==> src/rtl/count_req_arbiter.sv <==
// count_req_arbiter: round-robin arbiter sharing one up/down counter among NUM_REQ requesters.
// Define ARB_PRIO0_EN to give requester 0 absolute priority over the round robin.
module count_req_arbiter #(
  parameter int NUM_REQ = 4,
  parameter int DATA_W  = 8,
  parameter int ID_W    = 2
) (
  input  logic                      clk,
  input  logic                      reset,
  input  logic [NUM_REQ-1:0]        req_valid,
  input  logic [NUM_REQ-1:0]        req_dir,
  input  logic [NUM_REQ*DATA_W-1:0] req_val,
  output logic [NUM_REQ-1:0]        req_ready,
  output logic                      ctr_up_down,
  output logic [DATA_W-1:0]         ctr_add_val,
  input  logic [DATA_W-1:0]         ctr_count,
  output logic                      rsp_valid,
  output logic [ID_W-1:0]           rsp_id,
  output logic [DATA_W-1:0]         rsp_count,
  output logic                      busy
);
  logic [ID_W-1:0]   ptr_q, ptr_d, win, nxt, s1_id_q, s2_id_q;
  logic [ID_W:0]     idx;
  logic              found, gnt, s1_vld_q, s2_vld_q, s1_dir_q;
  logic [DATA_W-1:0] s1_val_q;
  always_comb begin
    found = 1'b0;
    win   = '0;
    idx   = '0;
    for (int o = 0; o < NUM_REQ; o++) begin
      idx = {1'b0, ptr_q} + (ID_W+1)'(o);
      idx = (idx >= (ID_W+1)'(NUM_REQ)) ? idx - (ID_W+1)'(NUM_REQ) : idx;
      if (!found && req_valid[idx[ID_W-1:0]]) begin
        found = 1'b1;
        win   = idx[ID_W-1:0];
      end
    end
`ifdef ARB_PRIO0_EN
    win   = req_valid[0] ? '0 : win;
    found = found | req_valid[0];
    gnt   = found && !reset;
    nxt   = (win == ID_W'(NUM_REQ-1)) ? '0 : win + 1'b1;
    ptr_d = (gnt && !req_valid[0]) ? nxt : ptr_q;
`else
    gnt   = found && !reset;
    nxt   = (win == ID_W'(NUM_REQ-1)) ? '0 : win + 1'b1;
    ptr_d = gnt ? nxt : ptr_q;
`endif
    req_ready = gnt ? (NUM_REQ'(1) << win) : '0;
  end
  always_ff @(posedge clk) begin
    if (reset) begin
      ptr_q    <= '0;
      s1_vld_q <= 1'b0;
      s1_dir_q <= 1'b0;
      s1_val_q <= '0;
      s1_id_q  <= '0;
      s2_vld_q <= 1'b0;
      s2_id_q  <= '0;
    end else begin
      ptr_q    <= ptr_d;
      s1_vld_q <= gnt;
      s1_dir_q <= gnt & req_dir[win];
      s1_val_q <= gnt ? req_val[win*DATA_W +: DATA_W] : '0;
      s1_id_q  <= gnt ? win : s1_id_q;
      s2_vld_q <= s1_vld_q;
      s2_id_q  <= s1_vld_q ? s1_id_q : s2_id_q;
    end
  end
  // idle stage 1 holds zero step so the counter keeps its value
  assign ctr_up_down = s1_dir_q;
  assign ctr_add_val = s1_val_q;
  assign rsp_valid   = s2_vld_q;
  assign rsp_id      = s2_id_q;
  assign rsp_count   = s2_vld_q ? ctr_count : '0;
  assign busy        = s1_vld_q | s2_vld_q;
endmodule
==> config.mk <==
export PLATFORM = asap7
export DESIGN_NAME = count_req_arbiter
export DESIGN_NICKNAME = d
export VERILOG_FILES = /design/src/rtl/count_req_arbiter.sv
export SDC_FILE = /design/constraint.sdc
export NUM_CORES = 1
export LEC_CHECK = 0
export BUFFER_PORTS_ARGS = -buffer_cell BUFx2_ASAP7_75t_R
export CAP_MARGIN = 0
export CORE_ASPECT_RATIO = 0.5
export CORE_MARGIN = 1
export CORE_UTILIZATION = 30
export CORNER = WC
export CTS_BUF_LIST = BUFx8_ASAP7_75t_R
export CTS_CLUSTER_SIZE = 10
export DETAILED_ROUTE_END_ITERATION = 16
export SYNTH_ARGS = -nofsm -noshare
export SYNTH_HDL_FRONTEND = slang
export SYNTH_SLANG_ARGS = --single-unit
==> constraint.sdc <==
# times in ps, capacitances in fF
create_clock -name clk -period 420 [get_ports clk]
set_input_delay 21 -clock clk [delete_from_list [all_inputs] [get_ports clk]]
set_output_delay 21 -clock clk [all_outputs]
set_load 2 [all_outputs]
* Word-level counts from Yosys, hierarchy flattened *
Cells that the tools add are included.

storage, ports and cells
  input port bits = 50
  flip-flop bits (word level) = 17
  output and inout port bits = 25

operators by class
  shifts and indexed selects = 2
  reductions and logical operators = 9
  bitwise logic cells = 3
  multiplexer cells = 25
  order comparisons = 9
  equal/unequal tests = 1
  $add $sub $neg = 8

operators by type and width
  kind                   number
  $shiftx A32 B6 Y8      1
  $mux W2                9
  $lt A2 B3 Y1 const B   5
  $bmux W1 S2            5
  $ge A3 B3 Y1 const B   3
  $mux W1                9
  $mux W8                1
  $sub A2 B1 Y2 const B  4
  $add A2 B2 Y3 const B  2
  $logic_and A1 B1 Y1    4
  $logic_not A1 Y1       4
  $mux W4                1
  $shl A1 B2 Y4 const A  1
  $add A2 B1 Y3 const B  1
  $ge A2 B3 Y1 const B   1
  $add A2 B1 Y2 const B  1
  $eq A2 B2 Y1 const B   1
  $reduce_or A2 Y1       1
  $and A1 B1 Y1          1
  $not A1 Y1             1
  $or A1 B1 Y1           1

* Depth between registers and ports, before layout *
Gate-level depths: netlist of run 1.

  depth after elaboration = 17
  mapped depth = 7

* Least setup slack after synthesis of run 1 *
OpenSTA, ideal clock, no wires.

  path kind = register to register
  from = register ptr_q[1]
  to = register s1_val_q[1], in the netlist ctr_add_val[1]
  data arrival time = 343.7 ps
  path buffers = 2
  period minus slack after synthesis = 372.1 ps
  library setup time = 28.4 ps
  slack = 47.9 ps
  cell stages (with the launch flop) = 8
  required time = 391.6 ps
  path through = DFFHQNx1 -> OAI21x1 -> AO221x1 -> BUFx2 -> OAI21x1 -> BUFx2 -> AO21x1 -> AO22x2

on the way
  longest elaborated chain between the ends = 17

ends and longest elaborated chain
  item                                                    RTL line  RTL
  start: declaration                                      22        logic [ID_W-1:0] ptr_q, ptr_d, win, nxt, s1_id_q, s2_id_q;
  start signal: assignment                                61        ptr_q <= ptr_d;
  branches (longest 17 deep; another with $add A2 B1 Y3)  n/a
  end signal: assignment                                  64        s1_val_q <= gnt ? req_val[win*DATA_W +: DATA_W] : '0;
  end: declaration                                        25        logic [DATA_W-1:0] s1_val_q;

Several ways; the timed one is not identified. The select of a mux whose other input is x is not followed.
A chain may end at the register's enable or synchronous reset.

* Worst setup path in the final report of run 1 *
  from = register ptr_q[1]
  to = output port req_ready[2]

on the way
  longest elaborated chain between the ends = 16

ends and longest elaborated chain
  item                                                    RTL line  RTL
  branches (longest 15 deep; another with $add A2 B1 Y3)  n/a
  $mux W4 (*)                                             49        req_ready = gnt ? (NUM_REQ'(1) << win) : '0;
  end: declaration                                        13        output logic [NUM_REQ-1:0] req_ready,

Mark *: on every way between the ends. The select of a mux whose other input is x is not followed.

==> results.json, run 1 <==
{
  "cp_num_buf_inv": 2,
  "drv_slew": 0,
  "netlist_area_um2": 15.9,
  "synth_warnings": 1,
  "crit_arrival_ps": 388,
  "finalSetupViolCount": 0,
  "p_switching_uw": 47.0,
  "syn_nets": 185,
  "powerDensity_mw_per_mm2": 6710,
  "pwr-share-seq_pct": 33.9,
  "dp_slack_ps": 40.2,
  "cts.path.max_buffers": 2,
  "ant_nets": 0,
  "nets": 262,
  "cpLargestDelayFamily": "compound AO/OA/AOI/OAI gates",
  "portBuffers": 74,
  "drcViolationCount": 0,
  "cap_violations": 0,
  "crit_path_top_delay_cell": "DFFHQNx1",
  "gp_congestion": 0.542,
  "place_hpwl_um": 368,
  "p_total_uw": 153,
  "hold_path_depth": 3,
  "drive_above_1_share_pct": 64.5,
  "internal-power_uw": 105,
  "ys_types": 19,
  "relSlewSlack_pct": 72.0,
  "synth_flop_cell": "DFFHQNx1",
  "grt_overflow": 0,
  "period_share_pct": 97.5,
  "worst_r2r_endpoint": "ctr_add_val[3]",
  "fin_ws_ps": 10.6,
  "fill_cells": 277,
  "cellLeakagePower_uw": 0.276,
  "r2r_start": "ptr_q[1]",
  "grt_max_degree": 12,
  "final.setup_skew_ps": 2.03,
  "drt_first_pass_iters": 3,
  "holdPathEnd": "rsp_valid",
  "rows": 18,
  "outcome": "finished, final reports clean",
  "crit_fanout": 9,
  "p_sw_share_pct": 30.8,
  "start_kind": "flip-flop",
  "cp_cell_sequence": "OAI21x1, AO221x1, BUFx3, OA21x2, AND2x2, BUFx2",
  "synth-seq-cells": 17,
  "clk_pin_slew_ps": 21,
  "yosys-top-cells-count": "OA211x2, AO21x1, INVx1, DFFHQNx1",
  "die_area_um2": 87.9,
  "clkLatencyLatePin_ps": 62,
  "setup_tns_ps": 0,
  "clock-root-buffer": "BUFx8",
  "critical_path_class": "reg2out",
  "drt_iter0_drc": 48,
  "grt_pass1_wl_um": 670,
  "io-pin-count": 75,
  "htree_num_levels": 1,
  "async_reset_ff_share_pct": 0,
  "clockPowerShare_pct": 21.0,
  "finalHoldViolCount": 0,
  "tightest_slew_ps": 89.7,
  "syn-instance-count": 135,
  "end_kind": "primary output",
  "cts_num_sinks": 17,
  "hp-start": "reset",
  "cpPeakStageDelay_ps": 97,
  "synth_top_cell_area_share_pct": 31.2,
  "synthTopCellsByArea": "DFFHQNx1, OA211x2, AO21x1",
  "vias": 1528,
  "start_util_pct": 31.9,
  "synth_area_leader_cell": "DFFHQNx1",
  "area_growth_pct": 43.0,
  "min_path_type": "in2reg",
  "synth.avg_cell_area_um2": 0.118,
  "crit_required_ps": 399,
  "r2r_cells": 6,
  "fin_crit_ps": 409,
  "drt_wl_total_um": 436,
  "fp.dieH_um": 7.15,
  "core_area_um2": 49.9,
  "rsz0062_at_grt": "no",
  "yosysMostFrequentCell": "OA211x2",
  "power_frac_comb_pct": 45.2,
  "post_drt_wl_per_cell_um": 1.77,
  "ys_seq_area_share_pct": 31.2,
  "n_antenna_cell": 0,
  "vdd_ir_drop_max_mv": 2.29,
  "cts_buffers": 3,
  "fmax_mhz": 2440,
  "vias_per_cell": 6.19,
  "grt_usage_pct": 5.92,
  "ff2ff_setup_slack_ps": 42,
  "cts_tree": "built",
  "dieWidth_um": 12.3,
  "first_global_vias": 1560
}
placed cells by master, fill, tap and decap left out:
cell,count
AND2x2,11
AND2x4,1
AND3x1,2
AO21x1,22
AO221x1,1
AO22x1,2
AO22x2,8
AOI21x1,1
BUFx2,82
BUFx3,2
BUFx8,3
DFFHQNx1,17
INVx1,20
INVx2,1
NAND2x1,4
NOR2x1,3
OA211x2,23
OA21x2,3
OAI21x1,3
OR4x2,1
XNOR2x2,1
layer usage:
layer	GRT usage [%]	wire [um]	vias to the layer above
M4	1.92	36	46
M1	-	-	626
M7	0	0	-
M2	12.9	175	755
M5	3.33	39	0
M6	0	0	0
M3	10.9	184	101
power by group through the flow:
stage	logic, uW	registers (uW)	clock network [uW]
after floorplan	50.5	52.4	0
after global placement	67.4	53.2	0
after detailed placement	67.7	53.1	0
after CTS	68.8	51.7	32.3
after global routing	72.3	52.1	33.7
final	68.9	51.7	32.0
sequential cells by signal (all words and copies together) (netlist names):
| register | count |
|---|---|
| ctr_add_val | 8 |
| ctr_up_down | 1 |
| ptr_q | 2 |
| rsp_id | 2 |
| rsp_valid | 1 |
| s1_id_q | 2 |
| s1_vld_q | 1 |
per-stage QoR:
| step | area (um^2) | hold slack [ps] | instances | util [%] |
|---|---|---|---|---|
| 2_1_floorplan | 15.9 | 13.8 | 135 | - |
| 3_3_place_gp | 22.0 | 51.7 | 241 | 44.1 |
| 3_5_place_dp | 22.0 | 51.8 | 241 | 44.1 |
| 4_1_cts | 22.7 | 5.62 | 247 | 45.6 |
| 5_1_grt | 22.7 | 8.71 | 247 | 45.6 |
| 6_report | 22.7 | 6.53 | 247 | 45.6 |
logic make-up after synthesis:
kind of cell,share of synthesized area (%)
DFF,31.2
AOI/OAI and AO/OA,43.7
buffers and inverters,11.5
xor gates and xnor gates,1.01
and+or+nand+nor,12.6
timing repair:
action,CTS,global route
hold endpoints to repair,2,0
pin swaps,0,1
cloned,0,0
setup endpoints to repair,2,3
hold buffers,1,0
setup buffers,1,0
gates resized for setup,0,2
worst max path at each step:
stage               slack, ps      from             end  depth (start not counted)
finish                     11  ptr_q[1]    req_ready[2]                          6
global route              0.3  ptr_q[1]    req_ready[2]                          6
CTS                         6  ptr_q[1]    req_ready[2]                          6
detailed placement         40  ptr_q[1]  ctr_add_val[3]                          6
global placement           43  ptr_q[1]  ctr_add_val[3]                          6
floorplan                  48  ptr_q[1]  ctr_add_val[1]                          7
area by class of cell:
type / count / area (um^2) / share of cell area (%)
multi-input combinational: 86 / 9.13 / 40.1
timing repair buffer: 84 / 6.15 / 27.1
sequential: 17 / 4.96 / 21.8
tap: 36 / 1.05 / 4.62
inverter: 20 / 0.875 / 3.85
clock buffer: 3 / 0.525 / 2.31
clock inverter: 1 / 0.0583 / 0.256
worst reg2reg max path: cells and delay by family, from the launching register on:
kind            cells  stage delay, ps
buf+inv             1              49
flops               1              97
compound gates      5             227
(Power assumes the default switching activity.)
==> inputs of run 2 (changes only) <==
Settings changed: CORE_UTILIZATION 30 to 46, PLACE_DENSITY set to 0.83, SLEW_MARGIN set to 40.
==> run 2 against run 1 <==
  * Flip-flop and latch count unchanged
  * Clock skew increased by 0.34 ps
  * First-iteration DRC count increased by 10%
  * Via count increased by 8.9%
  * Wire length increased by 1.6%
  * Clock power increased by 2%
  * Sequential power about the same
  * Worst hold slack got worse by 1.9 ps
  * Worst setup slack improved by 4.9 ps
  * Cell count increased by 0.40%
  * Die area decreased by 28%
  * Critical endpoint unchanged
  * Largest cell class unchanged
==> results.json, run 2 (synthesized netlist as in run 1, its figures left out) <==
{
  "outcome": "finished, final reports clean",
  "rows": 15,
  "rsz0062_at_grt": "no",
  "final_common_cell": "BUFx2",
  "cp_cell_sequence": "OAI21x1, AO221x1, BUFx3, OA21x2, AND2x2, BUFx2",
  "cellLeakagePower_uw": 0.288,
  "fin_crit_ps": 404,
  "cap_violations": 0,
  "area_growth_pct": 45.7,
  "clock-root-buffer": "BUFx8",
  "vias_per_cell": 6.71,
  "start_kind": "flip-flop",
  "powerDensity_mw_per_mm2": 6840,
  "drt_wl_total_um": 443,
  "clkLatencyLatePin_ps": 63,
  "dieWidth_um": 10.3,
  "cpPeakStageDelay_ps": 96,
  "drv_slew": 0,
  "cts.path.max_buffers": 2,
  "drt_first_pass_iters": 2,
  "end_kind": "primary output",
  "vias": 1664,
  "htree_num_levels": 1,
  "ant_nets": 0,
  "grt_overflow": 0,
  "tightest_slew_ps": 91.0,
  "mostFrequentLayoutCells": "BUFx2, OA211x2, AO21x1",
  "clk_pin_slew_ps": 21,
  "period_share_pct": 96.3,
  "core_area_um2": 33.5,
  "finalHoldViolCount": 0,
  "post_drt_wl_per_cell_um": 1.79,
  "portBuffers": 74,
  "relSlewSlack_pct": 71.6,
  "crit_arrival_ps": 383,
  "first_global_vias": 1540,
  "start_util_pct": 47.5,
  "setup_tns_ps": 0,
  "holdWs_ps": 4.58,
  "crit_fanout": 4,
  "crit_required_ps": 399,
  "p_total_uw": 159,
  "wl_m2_um": 160,
  "routed-wl-m4_um": 60,
  "fp.dieH_um": 6.16,
  "cts_buffers": 3,
  "drive_above_1_share_pct": 66.1,
  "die_area_um2": 63.5,
  "grt_pass1_wl_um": 683,
  "fmax_mhz": 2470,
  "wl_m3_um": 188,
  "final.setup_skew_ps": 2.37,
  "grt_usage_pct": 8.53,
  "gp_congestion": 0.505,
  "io-pin-count": 75,
  "finalSetupViolCount": 0,
  "vdd_ir_drop_max_mv": 1.86,
  "crit_path_top_delay_cell": "DFFHQNx1",
  "min_path_type": "in2reg",
  "drt_iter0_drc": 53,
  "grt_max_degree": 20,
  "critical_path_class": "reg2out",
  "cts_num_sinks": 17,
  "drcViolationCount": 0,
  "dr.max_layer_used": "M5",
  "place_hpwl_um": 350,
  "largest_reg_flops": 8,
  "cts_tree": "built",
  "nets": 269,
  "n_antenna_cell": 0
}
==> run 2: final cells by class <==
| cell class | instances | area [um^2] |
|---|---|---|
| Fill cell | 189 | 10.3 |
| Multi-Input combinational cell | 86 | 9.14 |
| Timing Repair Buffer | 91 | 6.75 |
| Sequential cell | 17 | 4.96 |
| Inverter | 20 | 0.875 |
| Tap cell | 30 | 0.875 |
| Clock buffer | 3 | 0.525 |
| Clock inverter | 1 | 0.0583 |
==> run 2: timing repair <==
action / 4_1_cts / 5_1_grt
hold buffers: 1 / 0
setup buffers: 4 / 7
resized for setup: 3 / 1
pin swaps: 2 / 0
endpoints found under the hold margin: 2 / 0
endpoints found under the setup margin: 4 / 3
==> run 2: path summary, 6_finish.rpt <==
kind	end	start	slack, ps	cells after the start
worst max-delay path	req_ready[2]	ptr_q[1]	16	6
worst min-delay path	rsp_valid	reset	5	3
worst max register to register	ctr_add_val[3]	ptr_q[1]	26	7
worst min register to register	s1_id_q[1]	s1_id_q[1]	107	2
==> run 2: worst max-delay path: cells and delay by family (launching register included) <==
kind / cells / cell delay, ps
buf+inv: 2 / 70
flops: 1 / 96
compound gates: 3 / 119
simple gates: 1 / 34
==> run 2: stage by stage <==
step	worst slack, ps	std cells	utilization [%]	cell area [um^2]
floorplan	47.9	135	-	15.9
global placement	48.6	232	64.7	21.6
detailed placement	42.8	232	64.7	21.6
CTS	5.12	241	67.7	22.7
global route	4.46	248	69.3	23.2
finish	15.5	248	69.3	23.2
==> run 2: per-layer routing <==
layer  vias up  track usage, %
M1         640               -
M2         820            18.5
M3         157            16.2
M4          47            3.21
M5           0            3.96
M6           0               0
M7           -               0
==> run 2: power breakdown <==
part	leakage, uW	total [uW]	internal (uW)	switching [uW]
sequential	0.0482	51.8	48.2	3.59
combinational	0.229	74.2	41.5	32.5
clock	0.0106	32.5	19.5	13.1
total	0.288	159	109	49.1
==> inputs of run 3 (changes only) <==
Settings changed: CELL_PAD_IN_SITES_DETAIL_PLACEMENT set to 1, CELL_PAD_IN_SITES_GLOBAL_PLACEMENT set to 1, CORE_UTILIZATION 46 to 33, PLACE_DENSITY 0.83 to unset, PLACE_DENSITY_LB_ADDON set to 0.1.
==> run 3 against run 2 <==
  * Cell count grew 1.2%
  * Clock skew shrank 0.29 ps
  * Wire length grew 9.7%
  * Maximum frequency shrank 2.3%
  * Sequential power shrank 1%
  * Via count shrank 2.0%
  * Worst setup slack lost 9.6 ps
  * Critical endpoint unchanged
  * Worst hold slack gained 1.6 ps
  * Flip-flop and latch count is the same
  * Design area grew 1.3%
  * Non-clock buffer count shrank 2
==> results.json, run 3 (synthesized netlist as in run 1, its figures left out) <==
{
  "largest_reg_flops": 8,
  "gp_congestion": 0.528,
  "cts_num_sinks": 17,
  "power_frac_comb_pct": 47.7,
  "finalHoldViolCount": 0,
  "fp.dieH_um": 6.91,
  "vdd_ir_drop_max_mv": 2.34,
  "tightest_slew_ps": 94.3,
  "cp_num_buf_inv": 3,
  "p_switching_uw": 48.7,
  "utilization_pct": 52.3,
  "min_path_type": "in2reg",
  "drcViolationCount": 0,
  "vias": 1630,
  "cpLargestDelayFamily": "buffers and inverters",
  "fin_crit_ps": 414,
  "first_global_vias": 1611,
  "drv_slew": 0,
  "crit_fanout": 15,
  "clockPowerShare_pct": 20.1,
  "cap_violations": 0,
  "fmax_mhz": 2420,
  "p_sw_share_pct": 30.7,
  "dieWidth_um": 11.8,
  "end_kind": "primary output",
  "internal-power_uw": 110,
  "start_kind": "flip-flop",
  "final_common_cell": "BUFx2",
  "die_area_um2": 81.7,
  "outcome": "finished, final reports clean",
  "grt_pass1_wl_um": 737,
  "relSlewSlack_pct": 70.5,
  "cts_buffers": 3,
  "cts.path.max_buffers": 2,
  "clk_pin_slew_ps": 21,
  "drt_iter0_drc": 37,
  "io-pin-count": 75,
  "post_drt_wl_per_cell_um": 1.94,
  "place_hpwl_um": 370,
  "grt_overflow": 0,
  "period_share_pct": 98.6,
  "finalSetupViolCount": 0,
  "crit_path_top_delay_cell": "DFFHQNx1",
  "mostFrequentLayoutCells": "BUFx2, OA211x2, AO21x1",
  "cpPeakStageDelay_ps": 89,
  "holdWs_ps": 6.22,
  "clkLatencyLatePin_ps": 62,
  "pwr-share-seq_pct": 32.2,
  "powerDensity_mw_per_mm2": 6770,
  "cellLeakagePower_uw": 0.293,
  "core_area_um2": 44.9,
  "fill_cells": 361,
  "n_antenna_cell": 0,
  "cts_tree": "built",
  "nets": 268,
  "final.setup_skew_ps": 2.08,
  "start_util_pct": 35.5,
  "clock-root-buffer": "BUFx8",
  "portBuffers": 74,
  "drive_above_1_share_pct": 65.0,
  "crit_arrival_ps": 393,
  "drt_wl_total_um": 486,
  "cp_common_cell": "BUFx6f",
  "htree_num_levels": 1,
  "drt_first_pass_iters": 3,
  "vias_per_cell": 6.49,
  "crit_required_ps": 399,
  "area_growth_pct": 47.6,
  "critical_path_class": "reg2out",
  "rows": 17,
  "ant_nets": 0,
  "grt_max_degree": 21,
  "cp_cell_sequence": "BUFx3, AO21x1, BUFx6f, OA21x2, AND2x2, BUFx6f",
  "grt_usage_pct": 7.12
}
[run 3: changes by cell type in the layout (fill, tap and decap cells not counted), sizes merged]
cell,previous run,this run
BUF,94,92
AO221,1,2
[run 3: power groups by stage]
stage          logic, uW  clock network [uW]  registers [uW]
2_1_floorplan       50.5                   0            52.4
5_1_grt             79.5                33.7            51.4
3_5_place_dp        69.1                   0            52.2
3_3_place_gp        68.3                   0            52.0
6_report            75.7                31.9            51.1
4_1_cts             72.6                32.2            51.0
[run 3: tightest hold or removal path: stages]
cell and delay [ps]:
BUFx2 19, BUFx2 31, NOR2x1 16
[run 3: worst paths after layout]
check,depth (start not counted),to,startpoint,slack [ps]
max,6,req_ready[2],ptr_q[1],6
min,3,rsp_valid,reset,6
max reg2reg,8,ctr_add_val[0],ptr_q[1],22
min reg2reg,2,s1_id_q[1],s1_id_q[1],105
[run 3: repair_timing]
action / 4_1_cts / 5_1_grt
gates resized for setup: 4 / 5
hold buffers: 1 / 0
pin swaps: 1 / 1
cloned: 0 / 1
hold endpoints to repair: 2 / 0
setup endpoints to repair: 4 / 4
setup buffers: 5 / 3
[run 3: through the flow]
step	instance area, um^2	cells	total power [uW]	setup slack (ps)	setup TNS (ps)
detailed placement	21.9	238	121	34.4	0
floorplan	15.9	135	103	47.9	0
CTS	23.0	247	156	0.525	0
global placement	21.9	238	120	43.8	0
finish	23.5	251	159	5.95	0
global route	23.5	251	165	-3.77	-5.18
[run 3: layer usage]
metal	GRT usage, %	wire length [um]	vias up
M4	3.94	60	37
M1	-	-	642
M2	15.2	182	829
M3	12.2	208	122
M6	0	0	0
M5	4.02	35	0
M7	0	0	-
[run 3: area by class of cell]
cell class,count,area (um^2),share of cell area (%)
inverter,20,0.875,3.73
multi-input combinational,87,9.29,39.6
clock buffer,3,0.525,2.24
timing repair buffer,89,6.79,28.9
tap,34,0.991,4.22
clock inverter,1,0.0437,0.186
sequential,17,4.96,21.1
